$ cat src/rtl/rf_wb_if.sv
// Writeback bus between the ALU/load sources, the arbiter and the register file.
// Bypass taps are present only when RF_WB_ARB_BYPASS_EN is defined.
interface rf_wb_if #(
    parameter int XLEN = 32
);
    logic            alu_valid;
    logic [4:0]      alu_rd;
    logic [XLEN-1:0] alu_data;
    logic            alu_ready;
    logic            mem_valid;
    logic [4:0]      mem_rd;
    logic [XLEN-1:0] mem_data;
    logic            mem_ready;
    logic            rf_we;
    logic [4:0]      rf_waddr;
    logic [XLEN-1:0] rf_wdata;
    logic            alu_prio;
`ifdef RF_WB_ARB_BYPASS_EN
    logic [4:0]      rs1_addr;
    logic [4:0]      rs2_addr;
    logic            rs1_fwd_hit;
    logic            rs2_fwd_hit;
    logic [XLEN-1:0] fwd_data;
`endif

    // master: sources, register file and decode taps; slave: the arbiter
    modport master (
        output alu_valid, alu_rd, alu_data, mem_valid, mem_rd, mem_data,
`ifdef RF_WB_ARB_BYPASS_EN
        output rs1_addr, rs2_addr,
        input  rs1_fwd_hit, rs2_fwd_hit, fwd_data,
`endif
        input  alu_ready, mem_ready, rf_we, rf_waddr, rf_wdata, alu_prio
    );

    modport slave (
        input  alu_valid, alu_rd, alu_data, mem_valid, mem_rd, mem_data,
`ifdef RF_WB_ARB_BYPASS_EN
        input  rs1_addr, rs2_addr,
        output rs1_fwd_hit, rs2_fwd_hit, fwd_data,
`endif
        output alu_ready, mem_ready, rf_we, rf_waddr, rf_wdata, alu_prio
    );
endinterface

$ cat src/rtl/rf_wb_arbiter.sv
// Register-file write-port arbiter: loads win by default, starved ALU writes get forced through.
// Optional decode bypass taps under RF_WB_ARB_BYPASS_EN.
module rf_wb_arbiter #(
    parameter int XLEN         = 32,
    parameter int STARVE_LIMIT = 4   // 1..15
) (
    input  logic    clk,
    input  logic    rst,
    rf_wb_if.slave  bus
);
    typedef enum logic {PRI_MEM = 1'b0, PRI_ALU = 1'b1} state_t;

    typedef struct packed {
        logic [4:0]      rd;
        logic [XLEN-1:0] data;
    } wb_req_t;

    localparam logic [3:0] LIMIT = 4'(STARVE_LIMIT);

    state_t          state, state_nxt;
    logic [3:0]      starve_cnt, starve_cnt_nxt;
    logic            alu_gnt, mem_gnt, xfer;
    wb_req_t         win;
    logic [1:0]      vld_pipe;
    logic [4:0]      waddr_q;
    logic [XLEN-1:0] wdata_q;

    // Combinational grant; nothing is accepted while reset is held.
    always_comb begin
        alu_gnt = 1'b0;
        mem_gnt = 1'b0;
        if (!rst) begin
            if (state == PRI_MEM) begin
                mem_gnt = bus.mem_valid;
                alu_gnt = bus.alu_valid & ~bus.mem_valid;
            end else begin
                alu_gnt = bus.alu_valid;
                mem_gnt = bus.mem_valid & ~bus.alu_valid;
            end
        end
    end

    always_comb begin
        win = '{rd: bus.alu_rd, data: bus.alu_data};
        if (mem_gnt) win = '{rd: bus.mem_rd, data: bus.mem_data};
    end

    assign xfer        = alu_gnt | mem_gnt;
    // x0 writes are accepted but never reach the register file
    assign vld_pipe[0] = xfer & (win.rd != 5'd0);

    always_comb begin
        state_nxt      = state;
        starve_cnt_nxt = starve_cnt;
        if (!bus.alu_valid || alu_gnt)
            starve_cnt_nxt = 4'd0;
        else if (mem_gnt && starve_cnt != LIMIT)
            starve_cnt_nxt = starve_cnt + 4'd1;
        case (state)
            PRI_MEM: if (starve_cnt_nxt == LIMIT) state_nxt = PRI_ALU;
            PRI_ALU: if (alu_gnt || !bus.alu_valid) state_nxt = PRI_MEM;
            default: state_nxt = PRI_MEM;
        endcase
    end

    always_ff @(posedge clk or posedge rst) begin
        if (rst) begin
            state      <= PRI_MEM;
            starve_cnt <= 4'd0;
        end else begin
            state      <= state_nxt;
            starve_cnt <= starve_cnt_nxt;
        end
    end

    // One-cycle output stage; addr/data hold when nothing is written.
    always_ff @(posedge clk or posedge rst) begin
        if (rst) begin
            vld_pipe[1] <= 1'b0;
            waddr_q     <= 5'd0;
            wdata_q     <= '0;
        end else begin
            vld_pipe[1] <= vld_pipe[0];
            if (vld_pipe[0]) begin
                waddr_q <= win.rd;
                wdata_q <= win.data;
            end
        end
    end

    assign bus.alu_ready = alu_gnt;
    assign bus.mem_ready = mem_gnt;
    assign bus.rf_we     = vld_pipe[1];
    assign bus.rf_waddr  = waddr_q;
    assign bus.rf_wdata  = wdata_q;
    assign bus.alu_prio  = (state == PRI_ALU);

`ifdef RF_WB_ARB_BYPASS_EN
    // Lets decode see a write that the register file has not committed yet.
    assign bus.rs1_fwd_hit = vld_pipe[1] & (waddr_q == bus.rs1_addr) & (bus.rs1_addr != 5'd0);
    assign bus.rs2_fwd_hit = vld_pipe[1] & (waddr_q == bus.rs2_addr) & (bus.rs2_addr != 5'd0);
    assign bus.fwd_data    = wdata_q;
`endif
endmodule

$ cat src/flat_wrapper.sv
// flat-port wrapper written by rule: the top's interface ports become plain ports
module rf_wb_arbiter_flat 
#(
    parameter int XLEN         = 32,
    parameter int STARVE_LIMIT = 4           
)
  (clk, rst, bus_alu_valid, bus_alu_rd, bus_alu_data, bus_mem_valid, bus_mem_rd, bus_mem_data, bus_alu_ready, bus_mem_ready, bus_rf_we, bus_rf_waddr, bus_rf_wdata, bus_alu_prio);
  rf_wb_if #(.XLEN(XLEN)) bus_i ();
  input  logic clk;
  input  logic rst;
  input wire logic [$bits(bus_i.alu_valid)-1:0] bus_alu_valid;
  input wire logic [$bits(bus_i.alu_rd)-1:0] bus_alu_rd;
  input wire logic [$bits(bus_i.alu_data)-1:0] bus_alu_data;
  input wire logic [$bits(bus_i.mem_valid)-1:0] bus_mem_valid;
  input wire logic [$bits(bus_i.mem_rd)-1:0] bus_mem_rd;
  input wire logic [$bits(bus_i.mem_data)-1:0] bus_mem_data;
  output wire logic [$bits(bus_i.alu_ready)-1:0] bus_alu_ready;
  output wire logic [$bits(bus_i.mem_ready)-1:0] bus_mem_ready;
  output wire logic [$bits(bus_i.rf_we)-1:0] bus_rf_we;
  output wire logic [$bits(bus_i.rf_waddr)-1:0] bus_rf_waddr;
  output wire logic [$bits(bus_i.rf_wdata)-1:0] bus_rf_wdata;
  output wire logic [$bits(bus_i.alu_prio)-1:0] bus_alu_prio;
  assign bus_i.alu_valid = bus_alu_valid;
  assign bus_i.alu_rd = bus_alu_rd;
  assign bus_i.alu_data = bus_alu_data;
  assign bus_i.mem_valid = bus_mem_valid;
  assign bus_i.mem_rd = bus_mem_rd;
  assign bus_i.mem_data = bus_mem_data;
  assign bus_alu_ready = bus_i.alu_ready;
  assign bus_mem_ready = bus_i.mem_ready;
  assign bus_rf_we = bus_i.rf_we;
  assign bus_rf_waddr = bus_i.rf_waddr;
  assign bus_rf_wdata = bus_i.rf_wdata;
  assign bus_alu_prio = bus_i.alu_prio;
  rf_wb_arbiter #(.XLEN(XLEN), .STARVE_LIMIT(STARVE_LIMIT)) u_core (.clk(clk), .rst(rst), .bus(bus_i));
endmodule
$ cat config.mk
export PLATFORM = ihp-sg13g2
export DESIGN_NAME = rf_wb_arbiter_flat
export DESIGN_NICKNAME = d
export VERILOG_FILES = /design/src/rtl/rf_wb_if.sv /design/src/rtl/rf_wb_arbiter.sv /design/src/flat_wrapper.sv
export SDC_FILE = /design/constraint.sdc
export NUM_CORES = 1
export LEC_CHECK = 0
export BUFFER_PORTS_ARGS = -buffer_cell sg13g2_buf_2
export CAP_MARGIN = 10
export CORE_UTILIZATION = 48
export CTS_BUF_LIST = sg13g2_buf_16
export CTS_CLUSTER_DIAMETER = 200
export DETAILED_ROUTE_END_ITERATION = 10
export PLACE_DENSITY = 0.86
export SLEW_MARGIN = 20
export SYNTH_ARGS = -nofsm -noshare
export SYNTH_HDL_FRONTEND = slang
export SYNTH_SLANG_ARGS = --single-unit
$ cat constraint.sdc
create_clock -name clk -period 1.9 [get_ports clk]
set_input_delay 0 -clock clk [delete_from_list [all_inputs] [get_ports clk]]
set_output_delay 0 -clock clk [all_outputs]
set_load 0.02 [all_outputs]
Yosys cells after proc, flatten, opt, wreduce, memory -nomap -nowiden
Index checks and enable logic that the tools add are counted.
{"block": "op_classes", "reduce_logical": 4, "addsub": 1, "bitwise_logic": 7, "muxes": 10, "eq_ne": 2}
{"op": "$mux 37", "n": 1}
{"op": "$mux 4", "n": 2}
{"op": "$mux 1", "n": 6}
{"op": "$reduce_bool 5->1", "n": 1}
{"op": "$add 4x1->4 const B", "n": 1}
{"op": "$eq 4x3->1 const B", "n": 1}
{"op": "$ne 4x3->1 const B", "n": 1}
{"op": "$and 1x1->1", "n": 3}
{"op": "$not 1->1", "n": 3}
{"op": "$pmux 1 s2", "n": 1}
{"op": "$logic_and 1x1->1", "n": 1}
{"op": "$logic_not 1->1", "n": 1}
{"op": "$logic_or 1x1->1", "n": 1}
{"op": "$or 1x1->1", "n": 1}
{"block": "word_totals", "ff_bits": 43, "elab_cells": 29, "in_bits": 78, "output_inout_bits": 41}

Logic depth before layout (Yosys ltp)
Gate-level depths: netlist of run 1.
{"block": "logic_depth", "depth_word": 10, "depth_mapped": 9, "ltp_nobuf": 6}

Worst setup path before layout of run 1
OpenSTA, ideal clock, no wires.
{"block": "synth_path", "path_kind": "input port to flip-flop", "start": "input rst", "end": "register u_core.wdata_q[10], in the netlist u_core.bus.rf_wdata[10]", "setup_slack_ns": 0.471, "n_path_buf": 2, "path_stages": 6, "setup_time_ns": 0.122, "t_required_ns": 1.778, "arrival_time_ns": 1.307, "cell_sequence": "inv_1 > o21ai_1 > nor3_2 > buf_8 > buf_16 > mux2_1"}
{"block": "synth_between", "elab_chain_len": 4, "word_cells_on_any_way": 6, "cone_classes": "3 x mux; 2 x bitwise; 1 x reduce/logical"}
{"element": "start: declaration", "line": "flat_wrapper.sv:10", "rtl": "input logic rst;"}
{"element": "$mux 1", "line": "rf_wb_arbiter.sv:32", "rtl": "if (!rst) begin"}
{"element": "$mux 37", "line": "rf_wb_arbiter.sv:45", "rtl": "if (mem_gnt) win = '{rd: bus.mem_rd, data: bus.mem_data};"}
{"element": "$reduce_bool 5->1", "line": "rf_wb_arbiter.sv:50", "rtl": "assign vld_pipe[0] = xfer & (win.rd != 5'd0);"}
{"element": "$and 1x1->1", "line": "rf_wb_arbiter.sv:50"}
{"element": "end signal: assignment", "line": "rf_wb_arbiter.sv:86", "rtl": "wdata_q <= win.data;"}
{"element": "end: declaration", "line": "rf_wb_arbiter.sv:26", "rtl": "logic [XLEN-1:0] wdata_q;"}
Several ways; a longest one is shown, not always the timed one.
A chain may end at the register's enable or synchronous reset.

Worst setup path in the final report of run 1
{"block": "layout_path", "start": "register u_core.state, in the netlist u_core.bus.alu_prio", "end": "register u_core.wdata_q[13], in the netlist u_core.bus.rf_wdata[13]"}
{"block": "layout_between", "elab_chain_len": 5, "word_cells_on_any_way": 8, "cone_classes": "5 x mux; 2 x bitwise; 1 x reduce/logical"}
{"element": "start: declaration", "line": "rf_wb_arbiter.sv:20", "rtl": "state_t state, state_nxt;"}
{"element": "start signal: assignment", "line": "rf_wb_arbiter.sv:71", "rtl": "state <= state_nxt;"}
{"element": "$mux 1", "line": "rf_wb_arbiter.sv:33", "rtl": "if (state == PRI_MEM) begin"}
{"element": "$mux 1", "line": "rf_wb_arbiter.sv:32"}
{"element": "$mux 37", "line": "rf_wb_arbiter.sv:45"}
{"element": "$reduce_bool 5->1", "line": "rf_wb_arbiter.sv:50"}
{"element": "$and 1x1->1", "line": "rf_wb_arbiter.sv:50"}
Several ways; a longest one is shown, not always the timed one.

==> results.md, run 1 <==
* Outcome: completed
* Initial detailed-routing violation count at 84
* Post_cts resized at 0
* Mapped Area at 4210 µm²
* Setup bufs post-CTS at 0
* Final setup viols at 0
* Vias in the first global route at 1,999
* WP buf/inv at 2
* Detail Placement HPWL at 7540 µm
* Startpoint Class: register
* Slew headroom at 0.904
* Initial Utilization at 0.498
* Sw Share at 0.190
* Root Buffer: buf_16
* Drt drc at 0
* Internal at ~2.3 mW
* Worst-Margin Slew at 0.240 ns
* Max-fanout violation count at 0
* Critical Path Sink Type: register
* WL final at 9250 µm
* Initial antenna violation count at 0
* First-pass GRT wire length at 13,700 µm
* Layout Utilization at 0.668
* Final ANT Viol Nets at 0
* CP Data Required Time at 1.94 ns
* Reg power frac at 0.500
* Worst VDD drop at 3.39 mV
* Final Max Tran Viols at 0
* GP Congestion at 0.561
* Synth unique cells at 27
* Number of placement rows at 24
* FMAX at 660 MHz
* Die span in y at 129 µm
* Mapped Nets at ~260
* WL/cell at 28.4 µm
* WP data arrival at 1.56 ns
* CTS tree: done
* Overflow after GRT at 0
* PnR worst setup slack at 0.385 ns
* Post-Syn Instances at 186
* Power share of the clock group at 0.348
* Pre-CTS setup slack at ~0.37 ns
* Crit Path Class: reg2reg
* Diodes inserted at 0
* Power per cell area at ~500 nW/µm²
* Comb pwr share at 0.152
* Post-DR vias/cell at ~5.6
* Total Die Area at 16,500 µm²
* Final nets at 401
* TritonCTS Buffers at 9
* Flops & latches, synth at 43
* Worst min path class: in2reg
* Tmin final at ~1.5 ns
* Net switching power at 0.538 mW
* Tap Cells at 0
* Placeable Area at 8450 µm²
* CTS Sinks at 43
* Setup TNS Final at 0 ns
* R2r setup slk at between 0.3 and 0.4 ns
* Fin. Hold Viols at 0
* Share of layout cells above drive strength 1 at 0.411
* Maxcap violations at 0
* Number of port buffers at 118
* Die X at 129 µm
* Max Root-Sink Buffers at 2
* Ports at 119
* Crit-path leading delay family: buffers and inverters
* Period utilization at 0.797
* Critical-path cell list: a21o_1 -> buf_2 -> nor4_2 -> nor3_2 -> buf_1 -> mux2_1
* Hold_buf cts at 0
* Register area share after synthesis at 0.500
* CP max stage delay at around 0.27 ns
* Yosys warns at 1
* GRT Total Usage at 0.0783
* Clock transition at path regs at about 0.020 ns
* Leak Pwr at 223 nW
* RSZ-0062 raised after global routing: no
* Area Overhead vs Synth at 34.1%
* H-Tree Depth at 3
* Slowest CP cell: buf_1
* Avg Cell Area, Syn at approximately 23 µm²
* Drt first pass iters at 4
* Fin Clk Skew at between 0.002 and 0.0025 ns
* Routed via count at 1,811
* Critical path peak fanout at 8
* Largest net degree at the start of global routing at 9
* Clock latency on the worst-skew pair at 0.16 ns
==> synth_stat cells <==
library cell	instances	share of area
nor2_1	6	0.010
o21ai_1	9	0.019
inv_1	2	0.0026
buf_2	4	0.0086
a21oi_1	7	0.015
buf_4	2	0.0069
nor4_1	4	0.010
nor3_2	1	0.0039
or2_1	2	0.0043
and2_1	2	0.0043
dfrbpq_1	43	0.50
buf_16	3	0.032
or3_1	5	0.015
nand4_1	1	0.0026
nor3_1	5	0.011
nand2b_1	3	0.0065
nand3b_1	1	0.0030
xor2_1	2	0.0069
nor4_2	2	0.010
inv_4	1	0.0026
nand2_1	6	0.010
mux2_1	67	0.29
buf_8	1	0.0056
a21o_1	4	0.012
buf_1	1	0.0017
nor2b_1	1	0.0022
and3_1	1	0.0030
==> power by group through the flow <==
stage               Clock, mW  Sequential [mW]  Combinational [mW]
floorplan                   0             1.49               0.187
global placement            0             1.42               0.425
detailed placement          0             1.42               0.433
CTS                     0.999             1.42               0.437
global route             1.04             1.43               0.465
finish                  0.986             1.41               0.430
==> area by class of cell <==
cell class                      instances  area (µm²)
Clock buffer                            9         408
Clock inverter                          5        27.2
Fill cell                             388        2800
Inverter                                3        21.8
Multi-Input combinational cell        129        1850
Sequential cell                        43        2110
Timing Repair Buffer                  137        1230
==> logic make-up after synthesis <==
kind of cell    Yosys count  share of synthesized area
compound gates           20                     0.0466
xor+xnor                  2                    0.00690
buf+inv                  14                     0.0603
flops                    43                      0.500
mux                      67                      0.289
simple gates             40                     0.0970
==> stage by stage <==
step	area (µm²)	instances	hold WS (ns)	total power [mW]
final	5650	326	0.0718	2.83
after global routing	5650	326	0.0762	2.93
after CTS	5650	326	0.0643	2.85
after detailed placement	5210	312	0.233	1.86
after global placement	5210	312	0.243	1.85
after floorplan	4210	186	0.136	1.67
==> placed cells by master, fill, tap and decap left out <==
| master | count |
|---|---|
| nand2_1 | 6 |
| nor4_2 | 2 |
| and3_1 | 1 |
| buf_1 | 16 |
| nand2b_1 | 3 |
| nor2_1 | 6 |
| or2_1 | 2 |
| inv_4 | 1 |
| nor2b_1 | 1 |
| or3_1 | 5 |
| nor3_2 | 1 |
| nor4_1 | 4 |
| xor2_1 | 2 |
| buf_4 | 1 |
| nor3_1 | 5 |
| buf_8 | 1 |
| o21ai_1 | 9 |
| nand3b_1 | 1 |
| buf_2 | 119 |
| nand4_1 | 1 |
| a21o_1 | 4 |
| buf_16 | 9 |
| inv_1 | 7 |
| dfrbpq_1 | 43 |
| mux2_1 | 67 |
| a21oi_1 | 7 |
| and2_1 | 2 |
==> worst reg2reg max path, delay by kind of cell (launching register included) <==
family	cells	stage delay [ns]
AO/OA/AOI/OAI	1	0.23
buffers and inverters	2	0.45
flip-flops	1	0.22
multiplexers	1	0.22
AND/OR/NAND/NOR	2	0.28
==> registers in the layout (all words and copies together), names as in the netlist <==
| register | cells |
|---|---|
| u_core.bus.rf_we | 1 |
| u_core.bus.rf_waddr | 5 |
| u_core.bus.alu_prio | 1 |
| u_core.bus.rf_wdata | 32 |
| u_core.starve_cnt | 4 |
==> routing by layer <==
layer / vias up / GRT usage / wire (µm)
Metal1: 984 / - / -
Metal2: 804 / 0.191 / 4930
Metal3: 23 / 0.128 / 4220
Metal4: 0 / 0.00115 / 103
Metal5: - / 0 / 0
==> worst paths after layout <==
path                                         from                      end  cells past startpoint
max in group asynchronous                     rst  u_core.bus.rf_wdata[11]                      6
max reg2reg                   u_core.bus.alu_prio  u_core.bus.rf_wdata[13]                      6
min                                 bus_alu_rd[3]   u_core.bus.rf_waddr[3]                      3
min in group asynchronous                     rst      u_core.bus.alu_prio                      2
min reg2reg                u_core.bus.rf_waddr[1]   u_core.bus.rf_waddr[1]                      2
max                           u_core.bus.alu_prio  u_core.bus.rf_wdata[13]                      6
Note: power is estimated with default switching activity, not from simulation.
==> inputs of run 2 (changes only) <==
--- a/config.mk
+++ b/config.mk
@@ -7,11 +7,11 @@
 export LEC_CHECK = 0
 export BUFFER_PORTS_ARGS = -buffer_cell sg13g2_buf_2
 export CAP_MARGIN = 10
-export CORE_UTILIZATION = 48
+export CORE_UTILIZATION = 44
 export CTS_BUF_LIST = sg13g2_buf_16
 export CTS_CLUSTER_DIAMETER = 200
 export DETAILED_ROUTE_END_ITERATION = 10
-export PLACE_DENSITY = 0.86
+export PLACE_DENSITY = 0.83
 export SLEW_MARGIN = 20
 export SYNTH_ARGS = -nofsm -noshare
 export SYNTH_HDL_FRONTEND = slang
==> constraint.sdc (replaced) <==
create_clock -name clk -period 1.31 [get_ports clk]
set_input_delay 0 -clock clk [delete_from_list [all_inputs] [get_ports clk]]
set_output_delay 0 -clock clk [all_outputs]
set_load 0.02 [all_outputs]
==> run 2 against run 1 <==
Worst setup slack got worse by 0.29 ns. Non-clock buffer count grew 2. Hold slack improved by 0.0042 ns. Sequential power is 45% higher. Clock-buffer cell count is the same. Final area increased by 1.0%. Clock skew barely moved. Clock power up 44%. Critical path depth increased by 1. Wire length did not move. Sequential cell count stayed put.
==> results.md, run 2 (same netlist as run 1, synthesis figures left out) <==
* Power per cell area at 721 nW/µm²
* Fin Clk Skew at 0.00219 ns
* Max Root-Sink Buffers at 2
* Outcome: completed
* Vias in the first global route at between 2,000 and 2,500
* Post_cts resized at 0
* Number of port buffers at roughly 120
* Fin. Hold Viols at 0
* Internal at 3.33 mW
* Detail Placement HPWL at 7490 µm
* WL final at 9250 µm
* Sw Share at 0.189
* Die span in y at 133 µm
* Share of layout cells above drive strength 1 at 0.436
* GP Congestion at 0.548
* Finished Layout Cells at between 300 and 400
* Ports at about 120
* CP Data Required Time at 1.35 ns
* CTS tree: done
* Post-DR vias/cell at 5.51
* Tmin final at 1.22 ns
* Post-Place Cells at 314
* Design area at 5700 µm²
* Placeable Area at 9210 µm²
* CP max stage delay at ~0.21 ns
* Max reg flops at 32
* Period utilization at 0.928
* Clock latency on the worst-skew pair at around 0.16 ns
* Clock transition at path regs at ~0.02 ns
* Worst-Margin Slew at between 0.2 and 0.3 ns
* Filler Cells Inserted at 446
* Max-fanout violation count at 0
* Layout Utilization at 0.619
* Setup bufs post-CTS at 0
* Hold_buf cts at 0
* Metal4 Routed Length at between 15 and 20 µm
* CTS Sinks at 43
* Overflow after GRT at 0
* Net switching power at 0.778 mW
* Final ANT Viol Nets at 0
* Initial detailed-routing violation count at 87
* Hold Worst Slack at 0.0760 ns
* Critical-path cell list: a21o_2 -> inv_4 -> nor4_2 -> nor3_2 -> buf_8 -> buf_2 -> mux2_1
* Most frequent cells in the layout: buf_2, mux2_1, dfrbpq_1, buf_1
* Commonest non-fill, non-tap cell in the layout: buf_2
* Total Die Area at about 18,000 µm²
* Number of placement rows at 25
* Slowest CP cell: dfrbpq_1
* Tap Cells at 0
* Metal2 WL at around 5200 µm
* Final nets at between 400 and 500
* Critical Path Sink Type: register
* Startpoint Class: register
* Die X at between 100 and 150 µm
* H-Tree Depth at 3
* FMAX at 823 MHz
* Setup TNS Final at 0 ns
* Final setup viols at 0
* Comb pwr share at 0.155
* Initial antenna violation count at 0
* Crit Path Class: reg2reg
* Routed via count at 1,806
* Drt first pass iters at 4
* Drt drc at 0
* Maxcap violations at 0
* Slew headroom at 0.900
* TritonCTS Buffers at 9
* Largest net degree at the start of global routing at 9
* Worst VDD drop at 4.23 mV
* WL/cell at around 28 µm
* Initial Utilization at 0.457
* Worst min path class: in2async
* Area Overhead vs Synth at 35.5%
* WP data arrival at 1.25 ns
* Metal3 WL at 4030 µm
* Final Max Tran Viols at 0
* GRT Total Usage at 0.0715
* Leak Pwr at 270 nW
* First-pass GRT wire length at 14,000 µm
* Diodes inserted at 0
* RSZ-0062 raised after global routing: no
* Critical path peak fanout at 8
* Reg power frac at 0.499
* Root Buffer: buf_16
* Placed cell area at 5260 µm²
* Power share of the clock group at 0.346
-- run 2: stage by stage --
stage	power, mW	setup WS, ns
after CTS	4.14	0.0254
after detailed placement	2.70	0.0437
after global placement	2.68	0.100
final	4.11	0.0945
after global routing	4.24	0.00211
after floorplan	2.43	0.177
-- run 2: layout make-up --
| cell class | count | area [µm²] | area share |
|---|---|---|---|
| clock inverters | 5 | 27.2 | 0.00477 |
| inverters | 3 | 23.6 | 0.00414 |
| repair buffers | 139 | 1290 | 0.226 |
| clock buffers | 9 | 408 | 0.0716 |
| flip-flops and latches | 43 | 2110 | 0.369 |
| multi-input cells | 129 | 1850 | 0.325 |
-- run 2: path summary, 6_finish.rpt --
| check | to | slack [ns] | start | cells after the start |
|---|---|---|---|---|
| max reg2reg | u_core.bus.rf_wdata[5] | 0.09 | u_core.bus.alu_prio | 7 |
| min reg2reg | u_core.bus.rf_waddr[3] | 0.30 | u_core.bus.rf_waddr[3] | 2 |
| max | u_core.bus.rf_wdata[5] | 0.09 | u_core.bus.alu_prio | 7 |
| max in group asynchronous | u_core.bus.rf_wdata[5] | 0.45 | rst | 5 |
| min in group clk | u_core.bus.rf_waddr[3] | 0.08 | bus_alu_rd[3] | 3 |
| min | u_core.starve_cnt[2] | 0.08 | rst | 2 |
-- run 2: critical path, delay by kind of cell, from the launching register on --
family | cells | cell delay (ns)
AOI/OAI and AO/OA | 1 | 0.19
buffers and inverters | 3 | 0.32
DFF | 1 | 0.21
muxes | 1 | 0.19
and+or+nand+nor | 2 | 0.17
-- run 2: layer usage --
metal / share of wire / up-vias / track usage
Metal5: 0 / - / 0
Metal4: 0.0017 / 0 / 0
Metal3: 0.44 / 6 / 0.110
Metal2: 0.56 / 811 / 0.185
Metal1: - / 989 / -
-- run 2: power groups by stage --
| stage | Clock [mW] | Combinational (mW) | Sequential (mW) |
|---|---|---|---|
| detailed placement | 0 | 0.640 | 2.06 |
| CTS | 1.44 | 0.646 | 2.05 |
| global route | 1.49 | 0.685 | 2.07 |
| global placement | 0 | 0.628 | 2.06 |
| floorplan | 0 | 0.271 | 2.16 |
| finish | 1.42 | 0.639 | 2.05 |
